$ cat src/rtl/serial_link_pkg.sv
// Shared types and helpers for the serial_link transmitter/receiver pair.
// Both state machines and the frame-length arithmetic live here.
package serial_link_pkg;

   typedef enum logic [2:0] {
      TX_IDLE,
      TX_START,
      TX_DATA,
      TX_PARITY,
      TX_STOP
   } tx_state_t;

   typedef enum logic [1:0] {
      RX_IDLE,
      RX_DATA,
      RX_PARITY,
      RX_STOP
   } rx_state_t;

   // Bits on the line per frame: start + data + optional parity + stop.
   function automatic int frame_len(input int width, input int parity_en);
      return width + 2 + parity_en;
   endfunction

   // Bit counter width; it counts 0..width-1.
   function automatic int cnt_width(input int width);
      return $clog2(width);
   endfunction

endpackage

$ cat src/rtl/serial_link_parity_gen.sv
// Parity of a data word. An even-parity bit is the XOR of all data bits.
// ODD_PARITY inverts that bit.
module parity_gen #(
   parameter int WIDTH      = 8,
   parameter int ODD_PARITY = 0
) (
   input  logic [WIDTH-1:0] data,
   output logic             parity
);

   assign parity = (^data) ^ (ODD_PARITY != 0);

endmodule

$ cat src/rtl/serial_link.sv
// Bit-per-clock serial transmitter and receiver.
// Frame format: start 0, data MSB-first, optional parity, stop 1.
module serial_link
   import serial_link_pkg::*;
#(
   parameter int WIDTH      = 8,
   parameter int PARITY_EN  = 1,
   parameter int ODD_PARITY = 0
) (
   input  logic             Clk,
   input  logic             Rst,
   input  logic [WIDTH-1:0] TxData,
   input  logic             TxValid,
   output logic             TxReady,
   output logic             SerialDout,
   input  logic             SerialDin,
   output logic [WIDTH-1:0] RxData,
   output logic             RxValid,
   output logic             ParityErr,
   output logic             FrameErr
);

   localparam int            CW         = cnt_width(WIDTH);
   localparam logic [CW-1:0] LAST_BIT   = CW'(WIDTH - 1);
   localparam bit            HAS_PARITY = (PARITY_EN != 0);

   // ---------------- transmitter ----------------
   tx_state_t        tx_state_reg, tx_state_next;
   logic [WIDTH-1:0] tx_shift_reg, tx_shift_next;
   logic [CW-1:0]    tx_cnt_reg, tx_cnt_next;
   logic             tx_parity_reg, tx_parity_next;
   logic             tx_parity_calc;
   logic             dout_reg, dout_next;
   logic             tx_fire;

   assign TxReady    = (tx_state_reg == TX_IDLE) && !Rst;
   assign tx_fire    = TxValid && TxReady;
   assign SerialDout = dout_reg;

   parity_gen #(.WIDTH(WIDTH), .ODD_PARITY(ODD_PARITY)) u_tx_parity (
      .data   (TxData),
      .parity (tx_parity_calc)
   );

   always_ff @(posedge Clk) begin
      if (Rst) begin
         tx_state_reg  <= TX_IDLE;
         tx_shift_reg  <= '0;
         tx_cnt_reg    <= '0;
         tx_parity_reg <= 1'b0;
         dout_reg      <= 1'b1;
      end else begin
         tx_state_reg  <= tx_state_next;
         tx_shift_reg  <= tx_shift_next;
         tx_cnt_reg    <= tx_cnt_next;
         tx_parity_reg <= tx_parity_next;
         dout_reg      <= dout_next;
      end
   end

   // The state names the bit on the line in the same cycle. So dout_next
   // is the bit that belongs to the state being entered.
   always_comb begin
      tx_state_next  = tx_state_reg;
      tx_shift_next  = tx_shift_reg;
      tx_cnt_next    = tx_cnt_reg;
      tx_parity_next = tx_parity_reg;
      dout_next      = 1'b1;
      case (tx_state_reg)
         TX_IDLE: begin
            if (tx_fire) begin
               tx_state_next  = TX_START;
               tx_shift_next  = TxData;
               tx_parity_next = tx_parity_calc;
               dout_next      = 1'b0;
            end
         end
         TX_START: begin
            tx_state_next = TX_DATA;
            tx_cnt_next   = '0;
            dout_next     = tx_shift_reg[WIDTH-1];
            tx_shift_next = {tx_shift_reg[WIDTH-2:0], 1'b0};
         end
         TX_DATA: begin
            if (tx_cnt_reg == LAST_BIT) begin
               if (HAS_PARITY) begin
                  tx_state_next = TX_PARITY;
                  dout_next     = tx_parity_reg;
               end else begin
                  tx_state_next = TX_STOP;
               end
            end else begin
               tx_cnt_next   = tx_cnt_reg + CW'(1);
               dout_next     = tx_shift_reg[WIDTH-1];
               tx_shift_next = {tx_shift_reg[WIDTH-2:0], 1'b0};
            end
         end
         TX_PARITY: tx_state_next = TX_STOP;
         TX_STOP:   tx_state_next = TX_IDLE;
         default:   tx_state_next = TX_IDLE;
      endcase
   end

   // ---------------- receiver ----------------
   rx_state_t        rx_state_reg, rx_state_next;
   logic [WIDTH-1:0] rx_shift_reg, rx_shift_next;
   logic [CW-1:0]    rx_cnt_reg, rx_cnt_next;
   logic             rx_parity_bit_reg, rx_parity_bit_next;
   logic             rx_parity_calc;
   logic [WIDTH-1:0] rx_data_reg, rx_data_next;
   logic             rx_valid_reg, rx_valid_next;
   logic             parity_err_reg, parity_err_next;
   logic             frame_err_reg, frame_err_next;

   assign RxData    = rx_data_reg;
   assign RxValid   = rx_valid_reg;
   assign ParityErr = parity_err_reg;
   assign FrameErr  = frame_err_reg;

   parity_gen #(.WIDTH(WIDTH), .ODD_PARITY(ODD_PARITY)) u_rx_parity (
      .data   (rx_shift_reg),
      .parity (rx_parity_calc)
   );

   always_ff @(posedge Clk) begin
      if (Rst) begin
         rx_state_reg      <= RX_IDLE;
         rx_shift_reg      <= '0;
         rx_cnt_reg        <= '0;
         rx_parity_bit_reg <= 1'b0;
         rx_data_reg       <= '0;
         rx_valid_reg      <= 1'b0;
         parity_err_reg    <= 1'b0;
         frame_err_reg     <= 1'b0;
      end else begin
         rx_state_reg      <= rx_state_next;
         rx_shift_reg      <= rx_shift_next;
         rx_cnt_reg        <= rx_cnt_next;
         rx_parity_bit_reg <= rx_parity_bit_next;
         rx_data_reg       <= rx_data_next;
         rx_valid_reg      <= rx_valid_next;
         parity_err_reg    <= parity_err_next;
         frame_err_reg     <= frame_err_next;
      end
   end

   always_comb begin
      rx_state_next      = rx_state_reg;
      rx_shift_next      = rx_shift_reg;
      rx_cnt_next        = rx_cnt_reg;
      rx_parity_bit_next = rx_parity_bit_reg;
      rx_data_next       = rx_data_reg;
      rx_valid_next      = 1'b0;
      parity_err_next    = parity_err_reg;
      frame_err_next     = frame_err_reg;
      case (rx_state_reg)
         RX_IDLE: begin
            if (!SerialDin) begin
               rx_state_next = RX_DATA;
               rx_cnt_next   = '0;
            end
         end
         RX_DATA: begin
            rx_shift_next = {rx_shift_reg[WIDTH-2:0], SerialDin};
            if (rx_cnt_reg == LAST_BIT) begin
               rx_state_next = HAS_PARITY ? RX_PARITY : RX_STOP;
            end else begin
               rx_cnt_next = rx_cnt_reg + CW'(1);
            end
         end
         RX_PARITY: begin
            rx_parity_bit_next = SerialDin;
            rx_state_next      = RX_STOP;
         end
         RX_STOP: begin
            // Frames with errors still complete; the error flags qualify them.
            rx_state_next   = RX_IDLE;
            rx_valid_next   = 1'b1;
            rx_data_next    = rx_shift_reg;
            parity_err_next = HAS_PARITY && (rx_parity_calc != rx_parity_bit_reg);
            frame_err_next  = !SerialDin;
         end
         default: rx_state_next = RX_IDLE;
      endcase
   end

endmodule
$ cat config.mk
export PLATFORM = asap7
export DESIGN_NAME = serial_link
export DESIGN_NICKNAME = d
export VERILOG_FILES = /design/src/rtl/serial_link_pkg.sv /design/src/rtl/serial_link_parity_gen.sv /design/src/rtl/serial_link.sv
export SDC_FILE = /design/constraint.sdc
export NUM_CORES = 1
export LEC_CHECK = 0
export BUFFER_PORTS_ARGS = -buffer_cell BUFx2_ASAP7_75t_R
export CAP_MARGIN = 20
export CORE_ASPECT_RATIO = 1.2
export CORE_MARGIN = 1.2
export CORE_UTILIZATION = 30
export CORNER = BC
export DETAILED_ROUTE_END_ITERATION = 7
export PLACE_DENSITY_LB_ADDON = 0.12
export SYNTH_ARGS = -nofsm -noshare
export SYNTH_HDL_FRONTEND = slang
export SYNTH_HIERARCHICAL = 1
export SYNTH_MINIMUM_KEEP_SIZE = 0
export SYNTH_SLANG_ARGS = --single-unit
$ cat constraint.sdc
# times in ps, capacitances in fF
create_clock -name Clk -period 510 [get_ports Clk]
set_input_delay 0 -clock Clk [delete_from_list [all_inputs] [get_ports Clk]]
set_output_delay 0 -clock Clk [all_outputs]
set_load 2 [all_outputs]
# Word-level counts from Yosys, hierarchy flattened
# Cells that the tools add are included.
# classes
addsub,2
eq_ne,15
muxes,18
reduce_logical,17
# ops
op,count
8-bit one-hot mux with 3 select lines,1
8-bit two-way mux,2
8-bit parity,2
3-bit two-way mux,5
"2-bit inequality test, second input constant",6
3-bit one-hot mux with 2 select lines,2
3-bit one-hot mux with 4 select lines,1
2-bit one-hot mux with 4 select lines,1
2-bit AND reduction,4
"3-bit by 1-bit adder with 3-bit output, second input constant",2
"3-bit by 2-bit equality test with 1-bit output, second input constant",2
"3-bit equality test, second input constant",2
3-bit AND reduction,2
"2-bit equality test, second input constant",2
2-bit two-way mux,2
2-bit nonzero test,2
"3-bit by 1-bit equality test with 1-bit output, second input constant",1
3-bit zero test,1
1-bit two-way mux,3
1-bit one-hot mux with 3 select lines,1
3-bit nonzero test,1
"2-bit by 1-bit equality test with 1-bit output, second input constant",1
1-bit logical AND,2
1-bit zero test,2
2 further kinds,2
# word_totals
ff_bits,41
in_bits,12
output_inout_bits,13
wordCells,65

# Longest topological paths before layout
# Gate-level depths: netlist (run 1).
# logic_depth
word_depth,5
depth_mapped,7
depth_no_buf,7

# By module
# Netlist (run 1), hierarchy kept.
# by_module_without_submodules
module,n_inst,cells_per_inst,area_each_um2,seq_area_each_um2
serial_link,1,209,27.848,11.956
parity_gen,2,7,1.181,0.000

# Worst setup path after synthesis (run 1)
# OpenSTA, ideal clock, no wires.
# synth_path
kind,register to register
startpoint,reg rx_shift_reg[0]
endpoint,reg parity_err_reg (netlist: ParityErr)
setup_time_ps,10.2
t_arrival_ps,165.8
required_time_ps,499.8
path_slack_ps,334.0
path_stages_with_launch,8
path_buffers,0
synth_period_minus_slack_ps,176.0
cell_sequence,DFFHQNx1 > INVx1 > XNOR2x2 > XNOR2x1 > XNOR2x1 > XOR2x2 > NAND2x1 > OA211x2
# synth_between
elab_chain_cells,2
# synth_rtl
item,line_no,rtl
from (decl),serial_link.sv:106,"logic [WIDTH-1:0] rx_shift_reg, rx_shift_next;"
from (signal assigned),serial_link.sv:137,rx_shift_reg <= rx_shift_next;
8-bit parity,serial_link_parity_gen.sv:11,assign parity = (^data) ^ (ODD_PARITY != 0);
via rx_parity_calc,serial_link.sv:109,logic rx_parity_calc;
1-bit inequality test,serial_link.sv:180,parity_err_next = HAS_PARITY && (rx_parity_calc != rx_parity_bit_reg);
to (signal assigned),serial_link.sv:142,parity_err_reg <= parity_err_next;
to (decl),serial_link.sv:112,"logic parity_err_reg, parity_err_next;"
# The timed path passes the listed nets, and every way through them passes these cells.
# A chain may end at the register's enable or synchronous reset.

# Final worst setup path (run 1)
# layout_path
startpoint,reg tx_state_reg[2]
endpoint,reg tx_shift_reg[2]
# layout_between
elab_chain_cells,5
word_cells_on_any_way,10
cone_classes,eq/ne (4); mux (1); reduce/logical (5)
# layout_rtl
item,line_no,rtl
from (decl),serial_link.sv:28,"tx_state_t tx_state_reg, tx_state_next;"
from (signal assigned),serial_link.sv:53,tx_state_reg <= tx_state_next;
3-bit zero test,"serial_link.sv:36, serial_link.sv:69",
1-bit logical AND,serial_link.sv:36,assign TxReady = (tx_state_reg == TX_IDLE) && !Rst;
1-bit logical AND,serial_link.sv:37,assign tx_fire = TxValid && TxReady;
2-bit inequality test (no line),-,
3-bit AND reduction (no line),-,
to (signal assigned),serial_link.sv:54,tx_shift_reg <= tx_shift_next;
to (decl),serial_link.sv:29,"logic [WIDTH-1:0] tx_shift_reg, tx_shift_next;"
# Several ways; a longest one is shown, not always the timed one.

==> results of run 1 <==
[power groups by stage]
stage,registers [mW],clock network (mW),logic (mW)
CTS,0.139,0.0835,0.0666
detailed placement,0.144,0,0.0652
floorplan,0.141,0,0.0623
global placement,0.144,0,0.0654
finish,0.139,0.0822,0.0660
global route,0.139,0.0867,0.0694
[cell usage in the layout, fill, tap and decap left out, drive strengths merged, types with 2 or more instances in the layout]
| cell type | n |
|---|---|
| AND3 | 11 |
| OAI21 | 5 |
| NOR2 | 4 |
| NAND2 | 8 |
| XNOR2 | 13 |
| INV | 43 |
| XOR2 | 4 |
| OR4 | 3 |
| OA21 | 11 |
| AND5 | 2 |
| DFFHQN | 41 |
| OR5 | 7 |
| AND4 | 4 |
| OA211 | 22 |
| AND2 | 2 |
| AO21 | 2 |
| OAI22 | 9 |
| BUF | 39 |
| OR3 | 14 |
[metal layers]
metal | up-vias | track usage | wire length, um
M7 | - | 0 | 0
M6 | 0 | 0 | 0
M5 | 0 | 0.01401 | 17
M4 | 18 | 0.01409 | 31
M3 | 79 | 0.08662 | 268
M2 | 1088 | 0.1011 | 236
M1 | 810 | - | -
[per-stage QoR]
stage	power, mW	instances	hold WS [ps]	worst slack (ps)	utilization
after global routing	0.2955	331	0.9017	290.5	0.3527
after floorplan	0.2029	223	-4.439	334.0	-
after detailed placement	0.2088	314	13.35	293.7	0.3369
final	0.2871	331	-0.8214	298.4	0.3527
after global placement	0.2089	314	13.01	295.0	0.3369
after CTS	0.2891	331	0.6023	297.7	0.3527
[worst max-delay path, stage by stage, from the launching register on]
cell and delay (ps):
DFFHQNx1 82, INVx1 45, OA21x2 25, OR5x1 31
OA211x2 26
[path summary, 6_finish.rpt]
path,cells after the start,endpoint,start,slack (ps)
hold reg to reg,1,RxData[3]$_SDFFE_PP0P_,rx_shift_reg[3]$_SDFFE_PP0P_,34
hold / removal,4,rx_state_reg[1]$_SDFFE_PP0P_,Rst,-0.8
setup reg to reg,4,tx_shift_reg[2]$_SDFFE_PP0P_,tx_state_reg[2]$_SDFFE_PP0P_,298
setup / recovery,4,tx_shift_reg[2]$_SDFFE_PP0P_,tx_state_reg[2]$_SDFFE_PP0P_,298
[layout make-up]
type	instances	area, um^2
clock buffers	6	0.7436
multi-input cells	128	15.18
repair buffers	33	2.406
flip-flops and latches	41	11.96
well taps	80	2.333
inverters	41	1.793
clock inverters	2	0.1458
fillers	502	63.42
[what timing repair did]
action | 4_1_cts | 5_1_grt
endpoints found under the setup margin | 0 | 0
endpoints found under the hold margin | 10 | 0
hold buffers | 9 | 0
[kinds of logic after synthesis]
group / synth area share
AOI/OAI and AO/OA: 0.2191
xor gates and xnor gates: 0.09459
buffers and inverters: 0.1018
DFF: 0.3958
and+or+nand+nor: 0.1887
==> impl_metrics.json, run 1 <==
{
  "io_pins": 25,
  "synth_async_sr_flop_share": 0,
  "grt_pass1_vias": 1875,
  "grt_overflow_total": 0,
  "power_frac_seq": 0.484,
  "nNetsFinal": 262,
  "ir_drop_uv": 1640,
  "cts_buffer_depth": 2,
  "die-area_um2": 154.8,
  "routabilityCongestion": 0.5063,
  "cap_violations": 0,
  "timing.final.crit_share": 0.4150,
  "diodes": 0,
  "setup_viol_count_final": 0,
  "initial_core_util": 0.3083,
  "required_ps": 551,
  "cts_tree": "done",
  "clk_pin_slew_ps": 19,
  "timing.hold.ws_ps": -0.8214,
  "drive_above_1_share": 0.3665,
  "slew_headroom": 0.6109,
  "yosys_warnings": 34,
  "status": "finished, violations left",
  "hpwl_um": 381.4,
  "cts_made_buffers": 5,
  "min_period_ps": 211.6,
  "hold_path.class": "input port to flip-flop",
  "hold_viol_final": 1,
  "crit_path_end_kind": "flip-flop",
  "grt_max_degree": 29,
  "clock-root-buffer": "BUFx4",
  "wl_per_cell_um": 1.674,
  "postSynthCellCount": 223,
  "cts_resized": 0,
  "drtIter0Drc": 27,
  "synth_seq_cells": 41,
  "maxSlewViolCount": 0,
  "ant_nets": 0,
  "finalInstanceArea_um2": 34.55,
  "path_max_fanout": 18,
  "grt_pass1_wl_um": 887,
  "switchingPower_mw": 0.07985,
  "crit_type": "flip-flop to flip-flop",
  "yosysSeqAreaShare": 0.3958,
  "p_leak_nw": 20.61,
  "comb_power_share": 0.230,
  "synth_top_flop_cell": "DFFHQNx1",
  "worst_slew_pin_slew_ps": 124.5,
  "synth_area_um2": 30.21,
  "skew_ps": 2.797,
  "avgSynthCellArea_um2": 0.1355,
  "fmax_mhz": 4725,
  "synth.area.top_cells": "DFFHQNx1 (40%), OA211x2 (8.5%), INVx1 (5.9%)",
  "dpl_cell_area_um2": 33.01,
  "syn_nets": 235,
  "clk_latency_ps": 43,
  "netSwitchingFraction": 0.2781,
  "drtPass1Iterations": 3,
  "grtUsageTotal": 0.04425,
  "dr_total_vias": 1995,
  "drcViolationCount": 0,
  "die_y_um": 13.39,
  "postRouteWirelength_um": 554,
  "via_per_inst": 6.027,
  "row_count": 40,
  "cts_sinks": 41,
  "p_int_mw": 0.2073,
  "portBuffers": 24,
  "area_delta_synth_final_pct": 14.38,
  "cts_setup_buffers": 0,
  "grt_setup_unrepaired": "false",
  "clkPwrFrac": 0.286,
  "start_kind": "flip-flop",
  "die_x_um": 11.56,
  "core_area_um2": 97.98,
  "power_density_nw_per_um2": 8309,
  "worstPathArrival_ps": 252,
  "h-tree-depth": 2,
  "setup-tns-final_ps": 0,
  "synth.distinct_cells": 36,
  "synth.top_cells.by_count": "DFFHQNx1 (41), INVx1 (41), OA211x2 (22)",
  "yosysTopAreaCell": "DFFHQNx1",
  "synth_top_cell_area_share": 0.3958,
  "violations": "hold timing"
}
No activity file was read; power rests on OpenSTA's default activity.
==> run 2: changes to the inputs <==
==> constraint.sdc (replaced) <==
# times in ps, capacitances in fF
create_clock -name Clk -period 195 [get_ports Clk]
set_input_delay 0 -clock Clk [delete_from_list [all_inputs] [get_ports Clk]]
set_output_delay 0 -clock Clk [all_outputs]
set_load 2 [all_outputs]
==> run 2 against run 1 <==
The flow now finishes without violations. Clock power rose to 3.1 times the previous value. Largest cell class unchanged. Sequential share of layout area is 1.2 points lower. Critical endpoint is now tx_shift_reg[6]$_SDFFE_PP0P_. Via count rose by 1.6%.
==> impl_metrics.json, run 2 (synthesis gave the netlist of run 1 again) <==
{
  "status": "complete, no violations",
  "cts_made_buffers": 5,
  "placedCellCount": 325,
  "grt_use_m2": 0.09813,
  "fmax_mhz": 5533,
  "dpl_cell_area_um2": 34.03,
  "timing.final.crit_share": 0.9268,
  "grt_setup_unrepaired": "false",
  "die-area_um2": 154.8,
  "ant_nets": 0,
  "routabilityCongestion": 0.5110,
  "place_ws_ps": 12.17,
  "start_kind": "flip-flop",
  "grt.busiest_layer": "M2",
  "finalInstanceArea_um2": 35.75,
  "slew_headroom": 0.7525,
  "p_leak_nw": 22.16,
  "crit_chain": "INVx1 -> OA21x2 -> OR5x1 -> OA211x2",
  "drive_above_1_share": 0.3908,
  "worstPathArrival_ps": 222,
  "dr_total_vias": 2026,
  "io_pins": 25,
  "postRouteWirelength_um": 549,
  "clock-root-buffer": "BUFx4",
  "reg2reg_slack_ps": 14,
  "initial_core_util": 0.3083,
  "ir_drop_uv": 4758,
  "path_max_fanout": 10,
  "grt_max_degree": 28,
  "grtUsageTotal": 0.04497,
  "cts_resized": 0,
  "portBuffers": 24,
  "skew_ps": 2.858,
  "clk_latency_ps": 43,
  "grt_pass1_wl_um": 908,
  "cts_buffer_depth": 2,
  "setup_ws_ps": 14.28,
  "area_delta_synth_final_pct": 18.34,
  "row_count": 40,
  "setup_viol_count_final": 0,
  "die_x_um": 11.56,
  "crit_type": "flip-flop to flip-flop",
  "drtIter0Drc": 58,
  "grt_pass1_vias": 1960,
  "min_period_ps": 180.7,
  "m4_usage": 0.01434,
  "layout_common_cells": "DFFHQNx1 (41), INVx1 (41), BUFx2 (32), OA211x2 (22), OR3x1 (13)",
  "wl_per_cell_um": 1.610,
  "clk_pin_slew_ps": 20,
  "hpwl_um": 395.9,
  "diodes": 0,
  "power_density_nw_per_um2": 22400,
  "grt_overflow_total": 0,
  "cts_tree": "done",
  "cts_hold_repair.buffers": 8,
  "crit_path_end_kind": "flip-flop",
  "worst_slew_pin_slew_ps": 79.20,
  "hold_path.class": "input port to flip-flop",
  "maxSlewViolCount": 0,
  "cts_sinks": 41,
  "cts_setup_buffers": 0,
  "drtPass1Iterations": 3,
  "die_y_um": 13.39,
  "nNetsFinal": 272,
  "fin_cells": 341,
  "hold_viol_final": 0,
  "gr-usage-m3": 0.09210,
  "critPathMaxStageDelay_ps": 62,
  "utilization": 0.3649,
  "h-tree-depth": 2,
  "required_ps": 236,
  "via_per_inst": 5.941,
  "setup-tns-final_ps": 0,
  "cap_violations": 0,
  "core_area_um2": 97.98,
  "slowest_stage": "DFFHQNx1",
  "drcViolationCount": 0
}
==> run 2: cell count changes in the layout (fill, tap and decap cells not counted), sizes merged <==
cell,before,now
BUF,39,50
INV,43,42
==> run 2: worst paths after layout <==
| check | from | to | cells past startpoint |
|---|---|---|---|
| worst max-delay path | tx_state_reg[2]$_SDFFE_PP0P_ | tx_shift_reg[6]$_SDFFE_PP0P_ | 4 |
| worst min-delay path | Rst | rx_cnt_reg[2]$_SDFFE_PP0P_ | 4 |
| worst max register to register | tx_state_reg[2]$_SDFFE_PP0P_ | tx_shift_reg[6]$_SDFFE_PP0P_ | 4 |
| worst min register to register | rx_shift_reg[6]$_SDFFE_PP0P_ | RxData[6]$_SDFFE_PP0P_ | 1 |
==> run 2: per-stage QoR <==
step | power, mW | hold slack, ps
floorplan | 0.5306 | -4.439
global placement | 0.5548 | 13.25
detailed placement | 0.5537 | 13.54
CTS | 0.8073 | 0.8115
global route | 0.8230 | 1.291
finish | 0.8007 | 0.2371
==> run 2: critical path, delay by kind of cell, from the launching register on <==
kind	cells	cell delay (ps)
flops	1	62
buf+inv	1	35
simple gates	1	31
compound gates	2	50
==> run 2: layer usage <==
layer / share of wire / wire, um / up-vias
M7: 0 / 0 / -
M6: 0 / 0 / 0
M3: 0.50 / 273 / 63
M1: - / - / 828
M2: 0.43 / 234 / 1117
M5: 0.029 / 16 / 0
M4: 0.044 / 24 / 18
==> run 2: area by class of cell <==
class,count,area (um^2)
repair buffers,43,3.353
fillers,488,62.23
clock inverters,1,0.07290
well taps,80,2.333
inverters,41,1.793
multi-input cells,128,15.18
clock buffers,7,1.064
flip-flops and latches,41,11.96
==> run 2: report_power, final <==
| group | total (mW) | leakage, nW | internal, mW | switching (mW) |
|---|---|---|---|---|
| Sequential | 0.357 | 6.66 | 0.344 | 0.0132 |
| Clock | 0.256 | 0.973 | 0.145 | 0.111 |
| Combinational | 0.188 | 14.5 | 0.103 | 0.0847 |
==> run 3: changes to the inputs <==
--- a/config.mk
+++ b/config.mk
@@ -8,9 +8,9 @@
 export BUFFER_PORTS_ARGS = -buffer_cell BUFx2_ASAP7_75t_R
 export CAP_MARGIN = 20
 export CORE_ASPECT_RATIO = 1.2
-export CORE_MARGIN = 1.2
 export CORE_UTILIZATION = 30
 export CORNER = BC
+export CTS_BUF_LIST = BUFx4_ASAP7_75t_R
 export DETAILED_ROUTE_END_ITERATION = 7
 export PLACE_DENSITY_LB_ADDON = 0.12
 export SYNTH_ARGS = -nofsm -noshare
==> run 3 against run 2 <==
Design area shrank 0.29%. Wire length is 1.8% lower. Via count rose by 0.89%. Fmax is 2.2% higher. Power fell by 8.3%. Clock-buffer cell count fell by 2. First-iteration DRC count fell by 64%. Core utilization fell by 0.32 points. Critical path type unchanged.
==> impl_metrics.json, run 3 (synthesis gave the netlist of run 1 again) <==
{
  "worst_slew_pin_slew_ps": 81.90,
  "portBuffers": 24,
  "core_area_um2": 98.56,
  "ir_drop_uv": 4376,
  "power.total_mw": 0.7344,
  "area_delta_synth_final_pct": 18.00,
  "fmax_mhz": 5655,
  "rr_startpoint": "rx_shift_reg[0]$_SDFFE_PP0P_",
  "status": "complete, no violations",
  "setup-tns-final_ps": 0,
  "initial_core_util": 0.3065,
  "fin_cells": 344,
  "dr_total_vias": 2044,
  "cts_buffer_depth": 2,
  "wl_per_cell_um": 1.567,
  "postRouteWirelength_um": 539,
  "worstPathArrival_ps": 219,
  "min_period_ps": 176.8,
  "hold_path.class": "input port to flip-flop",
  "die_x_um": 11.16,
  "cap_violations": 0,
  "power_density_nw_per_um2": 20600,
  "clock-root-buffer": "BUFx4",
  "drtPass1Iterations": 3,
  "drive_above_1_share": 0.3977,
  "via_per_inst": 5.942,
  "p_leak_nw": 21.95,
  "hold_depth": 4,
  "routabilityCongestion": 0.5176,
  "cts_resized": 0,
  "clk_pin_slew_ps": 20,
  "io_pins": 25,
  "rr_endpoint": "ParityErr$_SDFFE_PP0P_",
  "rr_worst_depth": 7,
  "row_count": 40,
  "grt_pass1_vias": 1909,
  "placedCellCount": 324,
  "die_y_um": 12.99,
  "grt_setup_unrepaired": "false",
  "hpwl_um": 380.6,
  "grt_overflow_total": 0,
  "clk_latency_ps": 43,
  "setup_viol_count_final": 0,
  "ant_nets": 0,
  "crit_type": "flip-flop to flip-flop",
  "layout_common_cells": "DFFHQNx1 (41), INVx1 (41), BUFx2 (36), OA211x2 (22), OR3x1 (13)",
  "maxSlewViolCount": 0,
  "timing.final.crit_share": 0.9068,
  "crit_path_end_kind": "flip-flop",
  "cts_tree": "done",
  "required_ps": 238,
  "grt_max_degree": 28,
  "start_kind": "flip-flop",
  "drcViolationCount": 0,
  "hold_viol_final": 0,
  "diodes": 0,
  "cts_sinks": 41,
  "grt_pass1_wl_um": 879,
  "holdPathEnd": "tx_parity_reg$_SDFFE_PP0P_",
  "cts_made_buffers": 5,
  "path_max_fanout": 3,
  "die-area_um2": 145.0,
  "drtIter0Drc": 21,
  "slew_headroom": 0.7441,
  "reg2reg_slack_ps": 18,
  "grtUsageTotal": 0.04778,
  "min-delay-start": "TxValid",
  "nNetsFinal": 275,
  "h-tree-depth": 2,
  "skew_ps": 3.036
}
[run 3: cell types whose count changed in the layout (fill, tap and decap cells not counted), sizes merged]
cell,previous run,this run
BUF,50,51
INV,42,44
[run 3: cell type report]
cell class              count  area (um^2)
clock buffers               5       0.5103
clock inverters             3       0.2624
fillers                   487        62.91
inverters                  41        1.793
multi-input cells         128        15.18
flip-flops and latches     41        11.96
well taps                  80        2.333
repair buffers             46        3.616
[run 3: metal layers]
layer,GRT usage,wire length (um)
M2,0.1102,242
M3,0.08894,247
M4,0.01735,29
M5,0.01851,20
M6,0,0
M7,0,0
[run 3: worst max-delay path, stage by stage, from the launching register on]
cell	delay [ps]
DFFHQNx1	42
INVx1	15
XNOR2x2	29
XNOR2x1	17
XNOR2x1	17
XOR2x2	25
NAND2x1	5
OA211x2	25
[run 3: power by group]
| group | internal (mW) | switching (mW) | total [mW] |
|---|---|---|---|
| sequential | 0.344 | 0.0130 | 0.357 |
| combinational | 0.103 | 0.0839 | 0.187 |
| clock | 0.0720 | 0.119 | 0.191 |
| total | 0.519 | 0.216 | 0.734 |
[run 3: what timing repair did]
action,CTS,global route
endpoints found under the hold margin,10,1
hold buffers,11,1
setup buffers,0,0
[run 3: how the worst max path moves through the flow]
stage / startpoint / end / slack [ps] / cells past startpoint
after floorplan: rx_shift_reg[0]$_SDFFE_PP0P_ / ParityErr$_SDFFE_PP0P_ / 19 / 7
after global placement: rx_shift_reg[0]$_SDFFE_PP0P_ / ParityErr$_SDFFE_PP0P_ / 14 / 7
after detailed placement: rx_shift_reg[2]$_SDFFE_PP0P_ / ParityErr$_SDFFE_PP0P_ / 14 / 7
after CTS: rx_shift_reg[0]$_SDFFE_PP0P_ / ParityErr$_SDFFE_PP0P_ / 19 / 7
after global routing: rx_shift_reg[0]$_SDFFE_PP0P_ / ParityErr$_SDFFE_PP0P_ / 13 / 7
final: rx_shift_reg[0]$_SDFFE_PP0P_ / ParityErr$_SDFFE_PP0P_ / 18 / 7
[run 3: through the flow]
step	hold WS (ps)	area (um^2)	worst slack [ps]	util
3_5_place_dp	13.06	34.00	13.87	0.3450
6_report	2.279	35.65	18.18	0.3617
5_1_grt	1.162	35.65	12.71	0.3617
4_1_cts	0.4041	35.58	18.61	0.3609
3_3_place_gp	12.90	34.00	14.36	0.3450
2_1_floorplan	-4.439	30.21	18.99	-
